[config.mk]
export PLATFORM = ihp-sg13g2
export DESIGN_NAME = nanov_reg_sequencer
export DESIGN_NICKNAME = d
export VERILOG_FILES = /design/src/rtl/nanov_reg_sequencer.sv
export SDC_FILE = /design/constraint.sdc
export NUM_CORES = 1
export LEC_CHECK = 0
export BUFFER_PORTS_ARGS = -buffer_cell sg13g2_buf_4
export CAP_MARGIN = 10
export CORE_ASPECT_RATIO = 1.25
export CORE_UTILIZATION = 57
export DETAILED_ROUTE_END_ITERATION = 16
export GPL_ROUTABILITY_DRIVEN = 0
export PLACE_DENSITY = 0.86
export SYNTH_ARGS = -nofsm -noshare
export SYNTH_HDL_FRONTEND = slang
export SYNTH_SLANG_ARGS = --single-unit
[constraint.sdc]
create_clock -name clk -period 2.78 [get_ports clk]
set_input_delay 0.556 -clock clk [delete_from_list [all_inputs] [get_ports clk]]
set_output_delay 0.556 -clock clk [all_outputs]
set_load 0.1 [all_outputs]
[src/rtl/nanov_reg_sequencer.sv]
// Bit-serial register pass sequencer for the nanoV 1-bit register file.
// Runs one 32-cycle pass with one request queued behind it, so passes abut with no bubble.
module nanov_reg_sequencer #(
    parameter int unsigned REG_ADDR_BITS = 4
) (
    input  logic                     clk,
    input  logic                     rstn,
    input  logic                     op_valid,
    output logic                     op_ready,
    input  logic [REG_ADDR_BITS-1:0] op_rs1,
    input  logic [REG_ADDR_BITS-1:0] op_rs2,
    input  logic [REG_ADDR_BITS-1:0] op_rd,
    input  logic                     op_wr,
    input  logic                     stall,
    output logic                     busy,
    output logic                     pass_done,
    output logic [4:0]               counter,
    output logic [REG_ADDR_BITS-1:0] rs1,
    output logic [REG_ADDR_BITS-1:0] rs2,
    output logic [REG_ADDR_BITS-1:0] rd,
    output logic [REG_ADDR_BITS-1:0] next_rs1,
    output logic [REG_ADDR_BITS-1:0] next_rs2,
    output logic                     wr_en,
    output logic                     wr_next_en,
    output logic                     read_through
);

    typedef enum logic [0:0] {StIdle, StRun} state_e;

    state_e                   state_q, state_d;
    logic [4:0]               counter_q, counter_d;
    logic [REG_ADDR_BITS-1:0] rs1_q, rs1_d, rs2_q, rs2_d, rd_q, rd_d;
    logic                     cur_wr_q, cur_wr_d;

    logic                     pend_valid_q, pend_valid_d;
    logic [REG_ADDR_BITS-1:0] pend_rs1_q, pend_rs1_d, pend_rs2_q, pend_rs2_d;
    logic [REG_ADDR_BITS-1:0] pend_rd_q, pend_rd_d;
    logic                     pend_wr_q, pend_wr_d;

    logic                     accept, run, advance, wrap, wr_act, next_avail;
    logic [REG_ADDR_BITS-1:0] src_rs1, src_rs2, src_rd;
    logic                     src_wr;

    assign op_ready = !pend_valid_q;
    assign accept   = op_valid && op_ready;
    assign run      = (state_q == StRun);
    assign advance  = run && !stall;
    assign wrap     = advance && (counter_q == 5'd31);

    // The next pass comes from the pending slot, or straight from the input when it is empty.
    assign next_avail = pend_valid_q || accept;
    assign src_rs1    = pend_valid_q ? pend_rs1_q : op_rs1;
    assign src_rs2    = pend_valid_q ? pend_rs2_q : op_rs2;
    assign src_rd     = pend_valid_q ? pend_rd_q  : op_rd;
    assign src_wr     = pend_valid_q ? pend_wr_q  : op_wr;

    // x0 is hardwired zero; x3/x4 (gp/tp) are not backed by storage in this register file.
    assign wr_act = cur_wr_q && (rd_q != '0)
                    && (rd_q != REG_ADDR_BITS'(3)) && (rd_q != REG_ADDR_BITS'(4));

    always_comb begin
        state_d      = state_q;
        counter_d    = counter_q;
        rs1_d        = rs1_q;
        rs2_d        = rs2_q;
        rd_d         = rd_q;
        cur_wr_d     = cur_wr_q;
        pend_valid_d = pend_valid_q;
        pend_rs1_d   = pend_rs1_q;
        pend_rs2_d   = pend_rs2_q;
        pend_rd_d    = pend_rd_q;
        pend_wr_d    = pend_wr_q;

        unique case (state_q)
            StIdle: begin
                if (accept) begin
                    state_d   = StRun;
                    counter_d = 5'd0;
                    rs1_d     = op_rs1;
                    rs2_d     = op_rs2;
                    rd_d      = op_rd;
                    cur_wr_d  = op_wr;
                end
            end
            StRun: begin
                if (wrap) begin
                    counter_d = 5'd0;
                    if (next_avail) begin
                        rs1_d        = src_rs1;
                        rs2_d        = src_rs2;
                        rd_d         = src_rd;
                        cur_wr_d     = src_wr;
                        pend_valid_d = 1'b0;
                    end else begin
                        state_d = StIdle;
                    end
                end else begin
                    if (advance) begin
                        counter_d = counter_q + 5'd1;
                    end
                    if (accept) begin
                        pend_valid_d = 1'b1;
                        pend_rs1_d   = op_rs1;
                        pend_rs2_d   = op_rs2;
                        pend_rd_d    = op_rd;
                        pend_wr_d    = op_wr;
                    end
                end
            end
            default: state_d = StIdle;
        endcase
    end

    always_ff @(posedge clk or negedge rstn) begin
        if (!rstn) begin
            state_q      <= StIdle;
            counter_q    <= 5'd0;
            rs1_q        <= '0;
            rs2_q        <= '0;
            rd_q         <= '0;
            cur_wr_q     <= 1'b0;
            pend_valid_q <= 1'b0;
            pend_rs1_q   <= '0;
            pend_rs2_q   <= '0;
            pend_rd_q    <= '0;
            pend_wr_q    <= 1'b0;
        end else begin
            state_q      <= state_d;
            counter_q    <= counter_d;
            rs1_q        <= rs1_d;
            rs2_q        <= rs2_d;
            rd_q         <= rd_d;
            cur_wr_q     <= cur_wr_d;
            pend_valid_q <= pend_valid_d;
            pend_rs1_q   <= pend_rs1_d;
            pend_rs2_q   <= pend_rs2_d;
            pend_rd_q    <= pend_rd_d;
            pend_wr_q    <= pend_wr_d;
        end
    end

    always_comb begin
        next_rs1 = rs1_q;
        next_rs2 = rs2_q;
        if (!run) begin
            next_rs1 = op_rs1;
            next_rs2 = op_rs2;
        end else if (wrap && next_avail) begin
            next_rs1 = src_rs1;
            next_rs2 = src_rs2;
        end
    end

    assign busy         = run;
    assign counter      = counter_q;
    assign rs1          = rs1_q;
    assign rs2          = rs2_q;
    assign rd           = rd_q;
    assign pass_done    = wrap;
    assign wr_en        = advance && wr_act;
    // Bit 31 is the last of this pass; the following bit belongs to the next one.
    assign wr_next_en   = wr_en && (counter_q != 5'd31);
    assign read_through = wrap && wr_act && next_avail;

endmodule

# After elaboration in Yosys (flattened, before gate mapping)
# Index checks and enable logic that the tools add are counted.
# Widths: inputs -> output; s select.
classes:
  eq_ne: 9
  n_addsub: 1
  reduce_logical: 20
  n_bitwise: 2
  muxes: 35
op_table:
  columns: ["operator", "n"]
  rows:
  - ["$mux 4", 16]
  - ["$pmux 4 s2", 3]
  - ["$mux 5", 3]
  - ["$logic_and 1x1->1", 11]
  - ["$mux 1", 10]
  - ["$pmux 5 s2", 1]
  - ["$reduce_and 3->1", 3]
  - ["$ne 2x1->1 const B", 3]
  - ["$add 5x1->5 const B", 1]
  - ["$eq 5x5->1 const B", 1]
  - ["$ne 5x5->1 const B", 1]
  - ["$ne 4x2->1 const B", 1]
  - ["$ne 4x3->1 const B", 1]
  - ["$pmux 1 s2", 2]
  - ["$reduce_bool 4->1", 1]
  - ["$ne 3x1->1 const B", 1]
  - ["$logic_not 1->1", 2]
  - ["$ne 2x2->1 const B", 1]
  - ["$not 1->1", 2]
  - ["$reduce_and 2->1", 1]
  - ["$reduce_bool 2->1", 1]
  - ["$logic_or 1x1->1", 1]
word_totals:
  output_inout_bits: 31
  input_bits: 17
  regBits: 33

# Longest topological paths before layout
# Gate-level depths: netlist of the first run.
depth:
  depth_word: 6
  mapped_depth: 7
  mapped_depth_nobuf: 6

# Worst setup path before layout of the first run
# Ideal clock, no wire load.
synth_timing:
  path_type: "reg2out"
  from: "register counter_q[2], in the netlist counter[2]"
  to: "output next_rs1[0]"
  arrival_time_ns: 2.170
  slack_ns: 0.054
  t_required_ns: 2.224
  path_stages_with_launch: 5
  path_buffers: 0
  path_cell_list: "dfrbpq_1 -> nand4_1 -> nor3_2 -> nand2_1 -> a221oi_1"
synth_between:
  elab_chain_len: 5
synth_lines:
  columns: ["element", "line_no", "text"]
  rows:
  - ["from (decl)", "31", "logic [4:0] counter_q, counter_d;"]
  - ["from (signal assigned)", "129", "counter_q <= counter_d;"]
  - ["$eq 5x5->1", "48", "assign wrap = advance && (counter_q == 5'd31);"]
  - ["$logic_and 1x1->1", "48", null]
  - ["$logic_and 1x1->1", "148", "end else if (wrap && next_avail) begin"]
  - ["$mux 4", "148", null]
  - ["$mux 4", "145", "if (!run) begin"]
  - ["to (decl)", "21", "output logic [REG_ADDR_BITS-1:0] next_rs1,"]
# Every way passes these cells.

# Worst setup path after layout of the first run
layout_timing:
  from: "register counter_q[0], in the netlist counter[0]"
  to: "output next_rs2[0]"
layout_between:
  elab_chain_len: 5
layout_lines:
  columns: ["element", "line_no", "text"]
  rows:
  - ["$eq 5x5->1", "48", null]
  - ["$logic_and 1x1->1", "48", null]
  - ["$logic_and 1x1->1", "148", null]
  - ["$mux 4", "148", null]
  - ["$mux 4", "145", null]
  - ["to (decl)", "22", "output logic [REG_ADDR_BITS-1:0] next_rs2,"]
# Every way passes these cells.

==> flow_metrics.tcl, run 1 <==
set metrics [dict create \
    outcome "complete, no violations" \
    hold_class "flip-flop to flip-flop" \
    track_usage_pct 8.05 \
    rsz0062_at_grt "no" \
    synthTopCellsByArea "dfrbpq_1, mux2_1, a221oi_1" \
    fin_cells 231 \
    placed_cell_area_um2 3870 \
    drt_iter0_markers 107 \
    final_common_cell "buf_4" \
    period_needed_ns 2.22 \
    end_kind "output port" \
    start_util_pct 60.3 \
    syn_inst 161 \
    synth_top_area_cell "dfrbpq_1" \
    port_buffers 47 \
    path_class "flip-flop to output port" \
    dr.pass1.iters 4 \
    rows 21 \
    setup_viol 0 \
    start_kind "flip-flop" \
    cts_tree "done" \
    ir_worst_vdd_mv 4.25 \
    yosysTopAreaCellShare_pct 51.4 \
    ios 48 \
    required_ns 2.22 \
    leakage_nw 107 \
    synth_seq_area_share_pct 51.4 \
    n_tap_cell 0 \
    synth_comb_area_leader "multiplexers" \
    period_share_pct 80.0 \
    syn_nets 178 \
    grt.overflow.total 0 \
    layout-drive-gt1-share_pct 26.0 \
    fanout_violations 0 \
    synth.distinct_cells 25 \
    dp_hpwl_mm 5.06 \
    die_w_um 101 \
    setup_slack_ns 0.556 \
    cp_top_family "simple AND/OR/NAND/NOR gates" \
    power.density_nw_per_um2 566 \
    cts_root_buf "buf_4" \
    wl_per_cell_um 27.7 \
    drv_cap 0 \
    ant_nets 0 \
    postCtsSetupRepairBufs 0 \
    syn_avg_cell_area_um2 19.6 \
    grt_pass1_wl_mm 10.3 \
    fin_skew_ns 0.00362 \
    ys_ff_latch 33 \
    dpl.cell_count 215 \
    hold_viol_final 0 \
    relSlewSlack_pct 84.6 \
    clock-sinks 33 \
    diodes 0 \
    fin_area_um2 4040 \
    synth-xor-area-share_pct 1.84 \
    h-tree-depth 3 \
    areaGrowthSynthToFinish_pct 28.4 \
    grt_max_degree 9 \
    antenna_found_initial 0 \
    fin_nets 243 \
    cts.path.max_buffers 2 \
    tightest_slew_ns 0.385 \
    finalSetupTns_ns 0 \
    slowest_stage "nand2_1" \
    syn-cell-area_um2 3150 \
    cts_resized 0 \
    vias 1458 \
    crit_chain "nand4_1 > nor3_2 > nand2_1 > a221oi_1 > buf_4" \
    synth_compound_area_share_pct 6.74 \
    maxSlewViolCount 0 \
    path_buf_inv 1 \
    slowest_delay_ns 0.28 \
    core_um2 5220 \
    synth_mux_area_share_pct 22.5 \
    cts_hold_buffers 0 \
    floorplan.die_area_um2 12000 \
    drc 0 \
    viasPerCell 6.31 \
    pre_cts_slack_ns 0.714 \
    fmax_ghz 0.450 \
    worstPathMaxFanout 8 \
    die_height_um 118 \
    ys_warn_count 1 \
    cp.arrival_ns 1.67 \
    clkTransAtPathRegs_ns 0.04 \
    clkLatencyLatePin_ns 0.22 \
    grt_pass1_vias 1527 \
    synthSimpleGateAreaFrac_pct 13.8 \
    mostFrequentLayoutCells "buf_4, mux2_1, dfrbpq_1" \
    final_util_pct 77.4 \
    numCtsBuffers 9 \
    finalWirelength_mm 6.40 \
]
-- sequential cells by signal, summed over array words and instances, names as in the netlist --
| register | count |
|---|---|
| busy | 1 |
| counter | 5 |
| pend_wr_q | 1 |
| rs2 | 4 |
| pend_rs2_q | 4 |
| pend_rs1_q | 4 |
| cur_wr_q | 1 |
| pend_rd_q | 4 |
| rs1 | 4 |
| pend_valid_q | 1 |
| rd | 4 |
-- cell usage after synthesis, drive strengths merged --
cell / number
nand2: 7
a221oi: 8
inv: 12
a21o: 1
a22oi: 1
nor2: 13
nor4: 2
nand4: 2
nand3: 5
nor3: 4
xor2: 2
and2: 1
xnor2: 2
dfrbpq: 33
a21oi: 1
nor2b: 10
buf: 6
nand2b: 5
o21ai: 7
mux2: 39
-- worst register-to-register path: stages (launching register included) --
cell and delay [ns]:
dfrbpq_1 0.27, nand4_1 0.27, nor3_2 0.20, nand2_2 0.12, inv_2 0.06, o21ai_1 0.21
buf_1 0.27, mux2_1 0.19
-- final timing paths --
| kind | startpoint | endpoint | slack (ns) | depth (start not counted) |
|---|---|---|---|---|
| hold / removal | pend_rd_q[1] | pend_rd_q[1] | 0.32 | 1 |
| hold reg to reg | pend_rd_q[1] | pend_rd_q[1] | 0.32 | 1 |
| setup reg to reg | counter[0] | rs1[0] | 1.08 | 7 |
| setup / recovery | counter[0] | next_rs2[0] | 0.56 | 5 |
| min in group asynchronous | rstn | pend_rs1_q[1] | 0.55 | 1 |
| max in group asynchronous | rstn | counter[1] | 1.68 | 3 |
-- where the power goes --
group | internal [W] | total, W | switching [W]
sequential | 0.000899 | 0.00101 | 0.000107
combinational | 0.000367 | 0.00104 | 0.000670
clock | 0.000126 | 0.000242 | 0.000116
-- kinds of logic (layout without fill, tap and decap cells) --
family / Yosys count / count (layout)
simple gates: 49 / 49
mux: 39 / 39
flops: 33 / 33
compound gates: 18 / 18
buf+inv: 18 / 88
xor+xnor: 4 / 4
-- metrics by stage --
stage	hold WS, ns	total power [W]
2_1_floorplan	0.299	0.00177
3_3_place_gp	0.308	0.00202
3_5_place_dp	0.311	0.00205
4_1_cts	0.326	0.00230
5_1_grt	0.334	0.00238
6_report	0.324	0.00229
-- layout make-up --
type	count	area [µm²]
Multi-Input combinational cell	110	1410
Inverter	12	67.1
Sequential cell	33	1620
Clock buffer	9	131
Clock inverter	7	38.1
Fill cell	212	1180
Timing Repair Buffer	60	777
-- per-layer routing --
layer	GRT usage, %	routed length (µm)	part of all wire (%)	vias to the layer above
Metal1	-	-	-	728
Metal2	21.6	3290	51	692
Metal3	12.0	2850	45	38
Metal4	0	256	4.0	0
Metal5	0	0	0	-
Note: power is estimated with default switching activity, not from simulation.
==> inputs of run 2 (changes only) <==
Settings changed: ABC_AREA from default to 1, CORE_UTILIZATION 57 to 54, PLACE_DENSITY 0.86 to 0.81.
Clock period 2.78 ns to 2.14 ns, I/O delays scaled along.
==> flow_metrics.tcl, run 2 <==
set metrics [dict create \
    outcome "complete, no violations" \
    required_ns 1.71 \
    maxSlewViolCount 0 \
    track_usage_pct 7.72 \
    mostFrequentLayoutCells "buf_4, inv_1, nand2_1" \
    syn-cell-area_um2 3410 \
    die_w_um 106 \
    vias 1808 \
    ant_nets 0 \
    floorplan.die_area_um2 13100 \
    start_kind "flip-flop" \
    grt_pass1_wl_mm 10.9 \
    fmax_ghz 0.514 \
    reg2reg_slack_ns 0.53 \
    synth_top_area_cell "dfrbpq_1" \
    setup_viol 0 \
    synth.distinct_cells 16 \
    reg2reg_to "pend_wr_q" \
    final_common_cell "buf_4" \
    diodes 0 \
    numCtsBuffers 9 \
    clock-sinks 33 \
    synthTopCellsByArea "dfrbpq_1, nand2_1, o21ai_1" \
    viasPerCell 5.48 \
    tightest_slew_ns 0.276 \
    start_util_pct 55.6 \
    dr.pass1.iters 4 \
    hp-start "pend_rs2_q[3]" \
    yosysTopAreaCellShare_pct 47.4 \
    fin_skew_ns 0.00271 \
    setup_slack_ns 0.195 \
    largest_reg_flops 5 \
    antenna_found_initial 0 \
    drv_cap 0 \
    cts_tree "done" \
    syn_avg_cell_area_um2 13.2 \
    period_needed_ns 1.95 \
    n_tap_cell 0 \
    min_to "pend_rs2_q[3]" \
    yosys.cell_count.top_type "nand2_1" \
    rows 23 \
    areaGrowthSynthToFinish_pct 25.8 \
    synth_ff_type "dfrbpq_1" \
    slowest_stage "dfrbpq_1" \
    cts_hold_buffers 0 \
    syn_inst 258 \
    synth_common_cells "nand2_1, inv_1, o21ai_1, dfrbpq_1, a21oi_1" \
    pre_cts_slack_ns 0.340 \
    clkTransAtPathRegs_ns 0.04 \
    finalSetupTns_ns 0 \
    fin_area_um2 4290 \
    core_um2 6130 \
    grt_max_degree 9 \
    postCtsSetupRepairBufs 0 \
    power.density_nw_per_um2 778 \
    worstPathMaxFanout 7 \
    hold_viol_final 0 \
    rsz0062_at_grt "no" \
    crit_top_cell "nand3_1" \
    end_kind "output port" \
    h-tree-depth 3 \
    drt_iter0_markers 135 \
    ir_worst_vdd_mv 8.98 \
    clkLatencyLatePin_ns 0.23 \
    ios 48 \
    grt.overflow.total 0 \
    layout-drive-gt1-share_pct 19.1 \
    ys_warn_count 1 \
    synth_seq_area_share_pct 47.4 \
    dp_hpwl_mm 5.32 \
    cp.arrival_ns 1.52 \
    hold_class "flip-flop to flip-flop" \
    cts_root_buf "buf_4" \
    grt_pass1_vias 1841 \
    placed_cell_area_um2 4120 \
    fin_nets 342 \
    period_share_pct 90.9 \
    path_class "flip-flop to output port" \
    leakage_nw 145 \
    drc 0 \
    syn_nets 275 \
    cts.path.max_buffers 2 \
    wl_per_cell_um 20.0 \
    holdPathStages 2 \
    crit_chain "nand3_1 > nor3_2 > nand3_1 > buf_1 > nand2b_1 > nand3_1 > nand2_1 > buf_4" \
    cts_resized 0 \
    relSlewSlack_pct 89.0 \
    die_height_um 124 \
    whs_ns 0.292 \
    finalWirelength_mm 6.61 \
    slowest_delay_ns 0.22 \
    fanout_violations 0 \
    port_buffers 47 \
    ys_ff_latch 33 \
    r2r_start "counter[0]" \
    r2r_cells 9 \
]
-- run 2: logic make-up after synthesis --
| kind of cell | share of synthesized area [%] |
|---|---|
| and+or+nand+nor | 25.8 |
| buffers and inverters | 12.1 |
| AOI/OAI and AO/OA | 14.6 |
| DFF | 47.4 |
-- run 2: metal layers --
layer | part of all wire [%] | track usage (%) | wire length, µm
Metal5 | 0 | 0 | 0
Metal4 | 2.9 | 0 | 195
Metal3 | 44 | 12.1 | 2910
Metal2 | 53 | 19.5 | 3510
-- run 2: how the worst max path moves through the flow --
stage | start | to | slack (ns) | depth (start not counted)
detailed placement | stall | next_rs1[0] | 0.34 | 8
finish | counter[0] | next_rs1[0] | 0.19 | 8
floorplan | counter[0] | next_rs1[0] | 0.16 | 8
global placement | stall | next_rs2[2] | 0.36 | 8
global route | counter[0] | next_rs1[0] | 0.002 | 8
CTS | counter[0] | next_rs1[0] | 0.19 | 8
-- run 2: layout make-up --
| type | count | area (µm²) |
|---|---|---|
| clock buffers | 9 | 131 |
| repair buffers | 70 | 851 |
| flip-flops and latches | 33 | 1620 |
| inverters | 48 | 261 |
| fillers | 300 | 1850 |
| multi-input cells | 163 | 1390 |
| clock inverters | 7 | 38.1 |
-- run 2: power breakdown --
group / switching [W] / total [W] / internal [W]
sequential: 0.000117 / 0.00132 / 0.00121
combinational: 0.00123 / 0.00170 / 0.000468
clock: 0.000154 / 0.000318 / 0.000164
-- run 2: per-stage QoR --
step                      utilization, %  std cells  total power, W
final                               69.9        330         0.00334
after global routing                69.9        330         0.00351
after CTS                           69.9        330         0.00336
after detailed placement            67.1        314         0.00304
after global placement              67.1        314         0.00301
after floorplan                        -        258         0.00259
-- run 2: critical path: cells and delay by family (launching register included) --
family	cells	cell delay (ns)
buf+inv	2	0.34
flops	1	0.22
simple gates	6	0.73
